<file path="config.mk">
export PLATFORM = ihp-sg13g2
export DESIGN_NAME = bound_flasher_multi
export DESIGN_NICKNAME = d
export VERILOG_FILES = /design/src/rtl/bound_flasher_multi.sv
export SDC_FILE = /design/constraint.sdc
export NUM_CORES = 1
export LEC_CHECK = 0
export ABC_AREA = 1
export BUFFER_PORTS_ARGS = -buffer_cell sg13g2_buf_2
export CAP_MARGIN = 0
export CELL_PAD_IN_SITES_DETAIL_PLACEMENT = 1
export CELL_PAD_IN_SITES_GLOBAL_PLACEMENT = 1
export CORE_AREA = 18 18 90 93
export CTS_CLUSTER_SIZE = 4
export DETAILED_ROUTE_END_ITERATION = 10
export DIE_AREA = 0 0 108 111
export HOLD_SLACK_MARGIN = 0.06
export MAX_ROUTING_LAYER = Metal4
export PLACE_DENSITY = 0.82
export SLEW_MARGIN = 20
export SYNTH_ARGS = -nofsm -noshare
export SYNTH_HDL_FRONTEND = slang
export SYNTH_SLANG_ARGS = --single-unit
</file>
<file path="constraint.sdc">
create_clock -name CLK -period 3.8 [get_ports CLK]
set_clock_uncertainty 0.1 [all_clocks]
set_input_delay 0.57 -clock CLK [delete_from_list [all_inputs] [get_ports CLK]]
set_output_delay 0.57 -clock CLK [all_outputs]
set_load 0.02 [all_outputs]
</file>
<file path="src/rtl/bound_flasher_multi.sv">
// bound_flasher_multi: parametrised thermometer bound flasher (UP1/DN1/UP2/DN2).
// Optional mirrored fill direction enabled by defining BOUND_FLASHER_MIRROR_EN.
module bound_flasher_multi #(
  parameter int N_LED    = 16,
  parameter int LO1      = 5,
  parameter int HI2      = 10,
  parameter int KICK_A   = 5,
  parameter int KICK_B   = 0,
  parameter int STEP_DIV = 1
) (
  input  logic             CLK,
  input  logic             RST,
  input  logic             FLICK,
`ifdef BOUND_FLASHER_MIRROR_EN
  input  logic             MIRROR,
`endif
  output logic [N_LED-1:0] LED,
  output logic             BUSY,
  output logic [2:0]       PHASE
);

  localparam int CW = $clog2(N_LED + 1);
  localparam int TW = (STEP_DIV > 1) ? $clog2(STEP_DIV) : 1;

  localparam logic [CW-1:0] C_N  = CW'(N_LED);
  localparam logic [CW-1:0] C_LO = CW'(LO1);
  localparam logic [CW-1:0] C_HI = CW'(HI2);
  localparam logic [CW-1:0] C_KA = CW'(KICK_A);
  localparam logic [CW-1:0] C_KB = CW'(KICK_B);
  localparam logic [TW-1:0] T_LAST = TW'(STEP_DIV - 1);

  typedef enum logic [2:0] {
    S_IDLE = 3'd0,
    S_UP1  = 3'd1,
    S_DN1  = 3'd2,
    S_UP2  = 3'd3,
    S_DN2  = 3'd4
  } state_t;

  state_t          state_q, state_d;
  logic [CW-1:0]   cnt_q, cnt_d;
  logic [TW-1:0]   tick_q, tick_d;
  logic [N_LED-1:0] led_q, led_d;
  logic [N_LED-1:0] therm;
  logic            busy_q;
  logic [2:0]      phase_q;
  logic            tick;
  logic            kick;

`ifdef BOUND_FLASHER_MIRROR_EN
  logic            mirror_q, mirror_d;
`endif

  assign tick = (tick_q == T_LAST);
  assign kick = FLICK && ((cnt_q == C_KA) || (cnt_q == C_KB));

  // Next state, LED count and step prescaler.
  always_comb begin
    state_d = state_q;
    cnt_d   = cnt_q;
    tick_d  = '0;
    if (state_q != S_IDLE) begin
      tick_d = tick ? '0 : tick_q + 1'b1;
    end
    unique case (state_q)
      S_IDLE: begin
        if (FLICK) begin
          state_d = S_UP1;
          cnt_d   = '0;
        end
      end
      S_UP1: begin
        if (tick) begin
          if (cnt_q == C_N) begin
            state_d = S_DN1;
            cnt_d   = C_N - 1'b1;
          end else begin
            cnt_d = cnt_q + 1'b1;
          end
        end
      end
      S_DN1: begin
        if (tick) begin
          if (kick) begin
            state_d = S_UP1;
            cnt_d   = cnt_q + 1'b1;
          end else if (cnt_q > C_LO) begin
            cnt_d = cnt_q - 1'b1;
          end else begin
            state_d = S_UP2;
            cnt_d   = C_LO + 1'b1;
          end
        end
      end
      S_UP2: begin
        if (tick) begin
          if (cnt_q == C_HI) begin
            state_d = S_DN2;
            cnt_d   = C_HI - 1'b1;
          end else begin
            cnt_d = cnt_q + 1'b1;
          end
        end
      end
      S_DN2: begin
        if (tick) begin
          if (kick) begin
            state_d = S_UP1;
            cnt_d   = cnt_q + 1'b1;
          end else if (cnt_q != '0) begin
            cnt_d = cnt_q - 1'b1;
          end else begin
            state_d = S_IDLE;
            cnt_d   = '0;
          end
        end
      end
      default: begin
        state_d = S_IDLE;
        cnt_d   = '0;
      end
    endcase
  end

`ifdef BOUND_FLASHER_MIRROR_EN
  // Fill direction is captured only when a sequence starts.
  always_comb begin
    mirror_d = mirror_q;
    if ((state_q == S_IDLE) && FLICK) begin
      mirror_d = MIRROR;
    end
  end
`endif

  // Thermometer decode of the next count, optionally bit-reversed.
  always_comb begin
    therm = '0;
    led_d = '0;
    for (int i = 0; i < N_LED; i++) begin
      therm[i] = (CW'(i) < cnt_d);
    end
    for (int i = 0; i < N_LED; i++) begin
`ifdef BOUND_FLASHER_MIRROR_EN
      led_d[i] = mirror_d ? therm[N_LED-1-i] : therm[i];
`else
      led_d[i] = therm[i];
`endif
    end
  end

  // State, count, prescaler and registered outputs.
  always_ff @(posedge CLK or posedge RST) begin
    if (RST) begin
      state_q  <= S_IDLE;
      cnt_q    <= '0;
      tick_q   <= '0;
      led_q    <= '0;
      busy_q   <= 1'b0;
      phase_q  <= 3'd0;
`ifdef BOUND_FLASHER_MIRROR_EN
      mirror_q <= 1'b0;
`endif
    end else begin
      state_q  <= state_d;
      cnt_q    <= cnt_d;
      tick_q   <= tick_d;
      led_q    <= led_d;
      busy_q   <= (state_d != S_IDLE);
      phase_q  <= state_d;
`ifdef BOUND_FLASHER_MIRROR_EN
      mirror_q <= mirror_d;
`endif
    end
  end

  assign LED   = led_q;
  assign BUSY  = busy_q;
  assign PHASE = phase_q;

endmodule

</file>
# Word-level counts from Yosys, hierarchy flattened
# Cells that the tools add are included.
# totals
wordCells	65
ff_bits	26
output_inout_bits	20
input_bits	3
# op_classes
muxes	26
addsub	3
reduce_logical	7
eq_ne	7
n_lt_le_gt_ge	17
# ops
operator	count
5-bit two-way mux	11
4-bit by 5-bit less-than comparator with 1-bit output (first input constant)	8
3-bit two-way mux	11
5-bit case mux with 5 select lines	1
3-bit by 5-bit less-than comparator with 1-bit output (first input constant)	4
3-bit case mux with 5 select lines	1
1-bit by 5-bit less-than comparator with 1-bit output (first input constant)	2
2-bit by 5-bit less-than comparator with 1-bit output (first input constant)	2
3-bit by 2-bit == test with 1-bit output (second input constant)	2
3-bit nonzero test	2
5-bit by 1-bit adder with 5-bit output (second input constant)	1
5-bit by 3-bit == test with 1-bit output (second input constant)	1
5-bit by 4-bit == test with 1-bit output (second input constant)	1
5-bit == test (second input constant)	1
5-bit by 3-bit > comparator with 1-bit output (second input constant)	1
5-bit zero test	1
5-bit nonzero test	1
5-bit by 1-bit subtractor with 5-bit output (second input constant)	1
3-bit by 1-bit == test with 1-bit output (second input constant)	1
3-bit == test (second input constant)	1
3-bit zero test	1
1-bit two-way mux	2
1-bit adder (second input constant)	1
1-bit logical AND	1
1-bit logical OR	1

# Logic depth before layout (Yosys ltp)
# Gate-level depths: netlist (run 1).
# logic_depth
depth_word	7
mapped_depth	14
mapped_depth_nobuf	14

# Worst setup path before layout (run 1)
# Ideal clock, no wire load.
# synth_path
path_type	input to register
from	input FLICK
to	register led_q[8] (netlist: LED[8])
path_buffers	0
path_stages	9
setup_slack_ns	2.332
t_arrival_ns	1.243
required_ns	3.575
setup_time_ns	0.125
cell_sequence	nand2_1 > inv_1 > a21oi_1 > nor2_1 > nor2b_1 > nand2_2 > nor2_2 > nor2b_1 > nor2_1
# synth_via
elab_chain_cells	5
word_cells_on_any_way	8
cone_classes	order compare (1); mux (6); reduce/logical (1)
# synth_lines
item	line	source
start: declaration	13	input logic FLICK,
1-bit logical AND	55	assign kick = FLICK && ((cnt_q == C_KA) || (cnt_q == C_KB));
5-bit two-way mux, on equally long branches	107, 84	
5-bit two-way mux, on equally long branches	106, 83	
5-bit case mux with 5 select lines (*)	65	unique case (state_q)
named net cnt_d[1]	41	logic [CW-1:0] cnt_q, cnt_d;
4-bit by 5-bit less-than comparator with 1-bit output (*)	140	therm[i] = (CW'(i) < cnt_d);
named net led_d[8]	43	logic [N_LED-1:0] led_q, led_d;
end signal: assignment	167	led_q <= led_d;
end: declaration	43	
# Mark *: on every way through the listed nets, which the timed path passes. The rest lies on a longest branch.

# Worst setup path in the final report (run 1)
# layout_path
from	input FLICK
to	register led_q[4] (netlist: LED[4])
# layout_via
elab_chain_cells	5
word_cells_on_any_way	8
cone_classes	order compare (1); mux (6); reduce/logical (1)
# layout_lines
item	line
1-bit logical AND	55
5-bit two-way mux, on equally long branches	107, 84
5-bit two-way mux, on equally long branches	106, 83
5-bit case mux with 5 select lines (*)	65
named net cnt_d[3]	41
3-bit by 5-bit less-than comparator with 1-bit output (*)	140
named net led_d[4]	43
# Marked as above.

==> impl_metrics.tcl, run 1 <==
set metrics [dict create \
    syn2layout_area_growth_pct 12.44 \
    drv_slew 0 \
    grt_max_degree 9 \
    core_area_um2 5137 \
    die_w_um 108 \
    endpoint "LED[4]" \
    rrSetupSlack_ns 2.23 \
    slew_headroom_pct 89.84 \
    synth.avg_cell_area_um2 14.22 \
    clkTransAtPathRegs_ns 0.04 \
    min_period_over_period_pct 42.61 \
    cp.arrival_ns 1.59 \
    routed_wl_um 4381 \
    fin_tns_setup_ns 0 \
    tap_cells 0 \
    cp-startpoint "FLICK" \
    rows 19 \
    p_per_area_nw_per_um2 412.3 \
    fin_crit_ns 1.619 \
    hold_class "reg -> reg" \
    cts_setup_buffers 0 \
    netlist_area_um2 2304 \
    cts_max_level 2 \
    drv_fanout 0 \
    netlist.area_leader.share_pct 51.03 \
    die_h_um 111 \
    grt_overflow 0 \
    ir_drop_uv 1846 \
    tightest_slew_ns 0.2547 \
    r2r_end "LED[4]" \
    cts_resized 0 \
    io_buffers 22 \
    drive_gt1_share_pct 23.04 \
    worst_slack_ns 2.181 \
    io_pins 23 \
    startpoint_type "primary input" \
    status "finished, final reports clean" \
    grt_pass1_vias 1170 \
    cts_tree "built" \
    nets 196 \
    dieArea_um2 11990 \
    netlist_instances 162 \
    cts_hold_buf 0 \
    grt_pass1_wl_um 7344 \
    worstSetupEndpointType "flop" \
    ys_warn_count 1 \
    yosys.area.top_type "dfrbpq_1" \
    dr.pass1.iters 4 \
    start_util_pct 44.86 \
    cts_sinks 24 \
    clk_latency_ns 0.19 \
    gp_congestion 0.6027 \
    drt-wirelength-per-cell_um 22.94 \
    root_buffer "buf_4" \
    r2r-start "cnt_q[0]" \
    worst_ep_required_time_ns 3.77 \
    num_vias 1072 \
    crit_type "in -> reg" \
    hold_viol 0 \
    drt_iter0_drc 43 \
    postRouteAntennaNets 0 \
    cts.path.max_buffers 2 \
    synth.distinct_cells 23 \
    p_leak_uw 0.1481 \
    grt_setup_unrepaired "false" \
    grt_usage_pct 7.722 \
    ys_seq_area_share_pct 51.03 \
    fin_hold_ws_ns 0.3900 \
    ff2ff_path_depth 9 \
    crit_fanout 8 \
    synth-seq-cells 24 \
    max_freq_mhz 617.6 \
    grt_antenna_before_repair 0 \
    yosys-top-cells-area "dfrbpq_1 51%, nand2_1 12%, nor2_1 6.3%" \
    syn_nets 165 \
    cap_violations 0 \
    place_hpwl_um 3604 \
    dpl_worst_slack_ns 2.015 \
    finalSetupViolCount 0 \
    numCtsBuffers 5 \
    diodes 0 \
    vias_per_cell 5.613 \
    drc_errors 0 \
]
==> power breakdown <==
part	switching [uW]	internal, uW
Combinational	286	154
Sequential	42.5	489
Clock	48.3	48.4
==> cells in the final DEF, fill, tap and decap left out <==
cell,n
nor3_1,2
nand3_1,7
buf_1,3
xnor2_1,2
nor2b_1,5
nand3b_1,2
nor2_2,5
nand2_1,39
inv_1,24
nor2b_2,1
nand2b_1,2
nand2_2,5
buf_2,22
nor3_2,2
a21o_1,1
a21oi_2,2
a21oi_1,7
o21ai_1,6
a22oi_1,2
and2_1,1
buf_4,5
inv_2,1
nor2_1,20
inv_4,1
dfrbpq_1,24
==> per-stage QoR <==
stage,utilization (%),cell area (um2),total power (uW),cells
2_1_floorplan,-,2304,834.9,162
3_3_place_gp,49.03,2518,962.7,186
3_5_place_dp,49.03,2518,977.8,186
4_1_cts,50.44,2591,1079,191
5_1_grt,50.44,2591,1150,191
6_report,50.44,2591,1068,191
==> synth_stat cells <==
cell / instances
dfrbpq_1: 24
a21oi_2: 2
a21o_1: 1
nor3_2: 2
nor2_2: 5
inv_4: 1
inv_2: 1
nand3b_1: 2
nor2b_1: 5
nand2_1: 39
a21oi_1: 7
xnor2_1: 2
a22oi_1: 2
and2_1: 1
nand2b_1: 2
o21ai_1: 6
inv_1: 24
nand2_2: 5
nor2b_2: 1
nor2_1: 20
buf_1: 1
nor3_1: 2
nand3_1: 7
==> critical path, cell delays in order <==
cell      delay [ns]
buf_2           0.06
inv_1           0.04
nand2_1         0.10
nand2_2         0.08
a21oi_2         0.07
nand3b_1        0.18
nor2_2          0.22
nand2_1         0.09
nor2_1          0.10
nor2_1          0.06
==> metal layers <==
metal	wire, um	vias to the layer above	GRT usage, %
Metal5	0	-	-
Metal4	82	0	0.3679
Metal3	1818	16	7.744
Metal2	2480	477	15.04
Metal1	-	579	-
==> flip-flops by register name (all words and copies together), names as in the netlist <==
name / flops
cnt_q: 5
PHASE: 3
BUSY: 1
LED: 15
==> cell families (layout without fill, tap and decap cells) <==
group | Yosys count | count (layout) | synth area share (%)
AND/OR/NAND/NOR | 91 | 91 | 33.07
XOR/XNOR | 2 | 2 | 1.260
flip-flops | 24 | 24 | 51.03
AO/OA/AOI/OAI | 18 | 18 | 7.871
buffers and inverters | 27 | 56 | 6.772
==> how the worst min path moves through the flow <==
stage | cells past startpoint | end | start | slack, ns
after CTS | 2 | cnt_q[3] | cnt_q[3] | 0.39
after detailed placement | 2 | cnt_q[3] | cnt_q[3] | 0.37
after global routing | 2 | cnt_q[3] | cnt_q[3] | 0.43
final | 2 | cnt_q[3] | cnt_q[3] | 0.39
after floorplan | 2 | cnt_q[4] | cnt_q[4] | 0.30
after global placement | 2 | cnt_q[3] | cnt_q[3] | 0.36
==> layout make-up <==
cell class	instances	area, um2
clock buffers	5	72.58
multi-input cells	111	972.5
inverters	26	148.8
flip-flops and latches	24	1176
repair buffers	25	221.4
fillers	383	2546
No activity file was read; power rests on OpenSTA's default activity.
==> inputs of run 2 (changes only) <==
Settings changed: CORE_AREA 18 18 90 93 to 18 18 96 99, DIE_AREA 0 0 108 111 to 0 0 114 117, PLACE_DENSITY 0.82 to 0.74.
Clock period 3.8 ns to 1.3 ns, I/O delays scaled along.
==> impl_metrics.tcl, run 2 (same netlist as run 1, synthesis figures left out) <==
set metrics [dict create \
    p_clk_share_pct 7.4 \
    slew_headroom_pct 90.59 \
    violations "negative setup slack" \
    grt_setup_unrepaired "true" \
    grt_antenna_before_repair 0 \
    cts.path.max_buffers 2 \
    p_leak_uw 0.1690 \
    drv_slew 0 \
    fin_crit_ns 1.450 \
    clk_latency_ns 0.19 \
    seq_area_um2 1188 \
    grt_usage_pct 8.601 \
    die_w_um 114 \
    dr.pass1.iters 4 \
    die_h_um 117 \
    tightest_slew_ns 0.2360 \
    worst_ep_required_time_ns 1.28 \
    worst_path_most_repeated_cell "nand2_2" \
    power.internal_uw 2468 \
    switching_share_pct 36.94 \
    startpoint_type "flop" \
    start_util_pct 37.33 \
    grt_pass1_wl_um 9201 \
    io_pins 23 \
    vias_per_cell 5.171 \
    postRouteAntennaNets 0 \
    crit_fanout 6 \
    cts_sinks 24 \
    largest_reg_flops 15 \
    dieArea_um2 13340 \
    grt_pass1_vias 1415 \
    cp_slowest_cell "dfrbpq_2" \
    finalSetupViolCount 15 \
    hold_class "in -> async" \
    p_per_area_nw_per_um2 1178 \
    r2r_end "LED[14]" \
    rrSetupSlack_ns -0.15 \
    worstSetupEndpointType "flop" \
    path_cells "buf_2 -> nand2_2 -> o21ai_1 -> nand2_2 -> a21oi_2 -> nand3b_1 -> nor2_2 -> inv_4 -> buf_1 -> nand2_2 -> nor2b_1" \
    gp_congestion 0.5971 \
    min_period_over_period_pct 111.6 \
    layout_common_cells "60 x buf_1, 29 x buf_2, 28 x nand2_2" \
    core_area_um2 6173 \
    drt_iter0_drc 65 \
    hold_viol 0 \
    status "finished with violations" \
    numCtsBuffers 5 \
    io_buffers 22 \
    ff2ff_path_depth 11 \
    clkTransAtPathRegs_ns 0.04 \
    root_buffer "buf_4" \
    grt_max_degree 9 \
    multi_input_area_um2 1143 \
    p_switching_uw 1446 \
    diodes 0 \
    cp.arrival_ns 1.43 \
    max_stage_delay_ns 0.23 \
    drc_errors 0 \
    fillers 452 \
    cts_tree "built" \
    cts_max_level 2 \
    crit_family "simple AND/OR/NAND/NOR gates" \
    routed_wl_um 5968 \
    final_common_cell "buf_1" \
    drt-wirelength-per-cell_um 23.13 \
    path_buf_inv 3 \
    cts_hold_buf 0 \
    r2r-start "cnt_q[1]" \
    drive_gt1_share_pct 43.02 \
    route.metal3.wl_um 2036 \
    p_comb_share_pct 52.7 \
    max_freq_mhz 689.6 \
    ir_drop_uv 9131 \
    drv_fanout 0 \
    seqPwrFrac_pct 39.9 \
    fin_tns_setup_ns -1.841 \
    syn2layout_area_growth_pct 44.25 \
    rows 21 \
    worst_slack_ns -0.1502 \
    wl_metal2_um 3794 \
    crit_type "reg -> reg" \
    place_hpwl_um 4344 \
    dr_wl_metal4_um 136 \
    nets 263 \
    grt_overflow 0 \
    tap_cells 0 \
    fin_util_pct 53.85 \
    num_vias 1334 \
    cap_violations 0 \
]
-- run 2: worst max path at each step --
stage | depth (start not counted) | end | from
floorplan | 11 | LED[14] | PHASE[1]
global placement | 11 | LED[8] | cnt_q[0]
detailed placement | 10 | LED[10] | cnt_q[0]
CTS | 10 | LED[2] | cnt_q[1]
global route | 10 | LED[2] | cnt_q[1]
finish | 11 | LED[14] | cnt_q[1]
-- run 2: timing repair --
action | 4_1_cts | 5_1_grt
gates resized for setup | 30 | 34
setup endpoints to repair | 15 | 19
pin swaps | 12 | 14
setup buffers | 13 | 11
-- run 2: power by group through the flow --
| stage | combinational (uW) | clock [uW] | sequential [uW] |
|---|---|---|---|
| 2_1_floorplan | 787 | 0 | 1650 |
| 3_3_place_gp | 1520 | 0 | 1540 |
| 3_5_place_dp | 1590 | 0 | 1550 |
| 4_1_cts | 1820 | 295 | 1560 |
| 5_1_grt | 2270 | 325 | 1590 |
| 6_report | 2060 | 288 | 1560 |
-- run 2: cell type report --
class,count,area share (%)
Sequential cell,24,35.75
Multi-Input combinational cell,111,34.39
Timing Repair Buffer,92,22.87
Inverter,26,4.803
Clock buffer,5,2.183
-- run 2: metrics by stage --
stage	total power, uW	std cells	setup WS (ns)	hold WS [ns]	cell area [um2]
5_1_grt	4185	258	-0.2486	0.2986	3324
4_1_cts	3672	248	-0.07388	0.2734	3143
3_3_place_gp	3058	231	-0.1149	0.3378	2856
6_report	3915	258	-0.1502	0.2786	3324
2_1_floorplan	2440	162	0.03286	0.2868	2304
3_5_place_dp	3140	231	-0.2068	0.3381	2856
-- run 2: metal layers --
layer / global-route usage [%] / part of all wire, % / up-vias
Metal3: 8.169 / 34 / 24
Metal4: 0 / 2.3 / 0
Metal1: - / - / 718
Metal2: 17.74 / 64 / 592
Metal5: - / 0 / -
==> inputs of run 3 (changes only) <==
Settings changed: CORE_AREA 18 18 96 99 to 22 22 100 103, DIE_AREA 0 0 114 117 to 0 0 122 125.
==> impl_metrics.tcl, run 3 (same netlist as run 1, synthesis figures left out) <==
set metrics [dict create \
    status "finished with violations" \
    violations "negative setup slack" \
    tightest_slew_ns 0.2297 \
    startpoint_type "flop" \
    worst_slack_ns -0.08514 \
    finalSetupViolCount 14 \
    cts_max_level 2 \
    tap_cells 0 \
    grt_setup_unrepaired "true" \
    dr_wl_metal4_um 66 \
    fin_hold_ws_ns 0.2172 \
    die_w_um 122 \
    dr.pass1.iters 4 \
    busiest_layer "Metal2" \
    cts_tree "built" \
    num_vias 1311 \
    cap_violations 0 \
    crit_fanout 6 \
    fillers 467 \
    p_switching_uw 1361 \
    io_buffers 22 \
    io_pins 23 \
    cts_sinks 24 \
    hold_class "in -> async" \
    die_h_um 125 \
    seqPwrFrac_pct 40.8 \
    largest_reg_flops 15 \
    final_common_cell "buf_1" \
    root_buffer "buf_4" \
    p_clk_share_pct 7.6 \
    ir_drop_uv 9840 \
    grt_pass1_wl_um 8503 \
    min_period_over_period_pct 106.5 \
    cts.path.max_buffers 2 \
    cts_hold_buf 0 \
    p_per_area_nw_per_um2 1174 \
    p_comb_share_pct 51.6 \
    place_hpwl_um 4497 \
    rows 21 \
    cp-startpoint "cnt_q[2]" \
    drt-wirelength-per-cell_um 22.59 \
    total_power_uw 3831 \
    p_leak_uw 0.1703 \
    numCtsBuffers 5 \
    core_area_um2 6173 \
    drv_slew 0 \
    syn2layout_area_growth_pct 41.57 \
    hold_viol 0 \
    grt_util_metal4_pct 0 \
    routed_wl_um 5716 \
    wl_metal2_um 3681 \
    switching_share_pct 35.53 \
    nets 258 \
    grt_max_degree 9 \
    grt_usage_pct 7.027 \
    diodes 0 \
    clkTransAtPathRegs_ns 0.05 \
    r2r-start "cnt_q[2]" \
    gp_congestion 0.6084 \
    cp.arrival_ns 1.36 \
    power.internal_uw 2469 \
    drt_iter0_drc 58 \
    grtUsagemetal2_pct 14.43 \
    slew_headroom_pct 90.84 \
    crit_type "reg -> reg" \
    grt_overflow 0 \
    worstSetupEndpointType "flop" \
    grt_antenna_before_repair 0 \
    clk_latency_ns 0.19 \
    drv_fanout 0 \
    drive_gt1_share_pct 37.94 \
    postRouteAntennaNets 0 \
    start_util_pct 37.33 \
    route.metal3.wl_um 1968 \
    max_freq_mhz 722.0 \
    worst_ep_required_time_ns 1.27 \
    globalRoutemetal3Util_pct 6.731 \
    dieArea_um2 15250 \
    drc_errors 0 \
    layout_common_cells "56 x buf_1, 26 x buf_2, 22 x nand2_2, 22 x nand2_1, 21 x inv_1" \
    vias_per_cell 5.182 \
    fin_crit_ns 1.385 \
    grt_pass1_vias 1337 \
]
[run 3: changes by cell type in the layout (fill, tap and decap cells not counted), sizes merged]
cell,delta
buf,-5
[run 3: path summary, 6_finish.rpt]
check | cells past startpoint | to | slack [ns]
max in group asynchronous | 3 | LED[5] | 0.58
min in group CLK | 7 | PHASE[0] | 0.37
max reg2reg | 10 | LED[10] | -0.09
min | 2 | LED[4] | 0.22
min reg2reg | 3 | cnt_q[4] | 0.38
max | 10 | LED[10] | -0.09
[run 3: metal layers]
| metal | share of wire [%] | up-vias |
|---|---|---|
| Metal1 | - | 704 |
| Metal2 | 64 | 595 |
| Metal3 | 34 | 12 |
| Metal4 | 1.2 | 0 |
| Metal5 | 0 | - |
[run 3: cell type report]
cell class                      instances  area [um2]  area share [%]
Clock buffer                            5       72.58           2.225
Inverter                               26       154.2           4.727
Multi-Input combinational cell        111        1103           33.82
Sequential cell                        24        1190           36.49
Timing Repair Buffer                   87       742.1           22.75
[run 3: timing repair]
item                       4_1_cts  5_1_grt
pin swaps                       14       19
gates resized for setup         29       18
setup buffers                    8       13
hold endpoints to repair         0        0
setup endpoints to repair       15       18
[run 3: critical path, cell delays in order (launching register included)]
cell and delay [ns]:
dfrbpq_2 0.22, buf_1 0.09, nor2_2 0.08, nand2_2 0.09, a21oi_2 0.10, buf_1 0.08
o21ai_1 0.11, buf_1 0.10, a21oi_2 0.12, nand3_1 0.12, nand2_1 0.05
[run 3: through the flow]
step | cells | worst slack [ns] | cell area, um2 | TNS [ns] | util [%]
floorplan | 162 | 0.03286 | 2304 | 0 | -
global placement | 229 | -0.08952 | 2856 | -0.6680 | 46.27
detailed placement | 229 | -0.1424 | 2856 | -1.573 | 46.27
CTS | 242 | -0.04346 | 3106 | -0.2998 | 50.32
global route | 253 | -0.1781 | 3262 | -2.120 | 52.85
finish | 253 | -0.08514 | 3262 | -0.7068 | 52.85
[run 3: power by group through the flow]
stage                     Clock, uW  Combinational, uW  Sequential [uW]
after detailed placement          0               1610             1550
after CTS                       300               1810             1550
after floorplan                   0                787             1650
after global routing            319               2160             1580
after global placement            0               1550             1540
final                           292               1980             1560
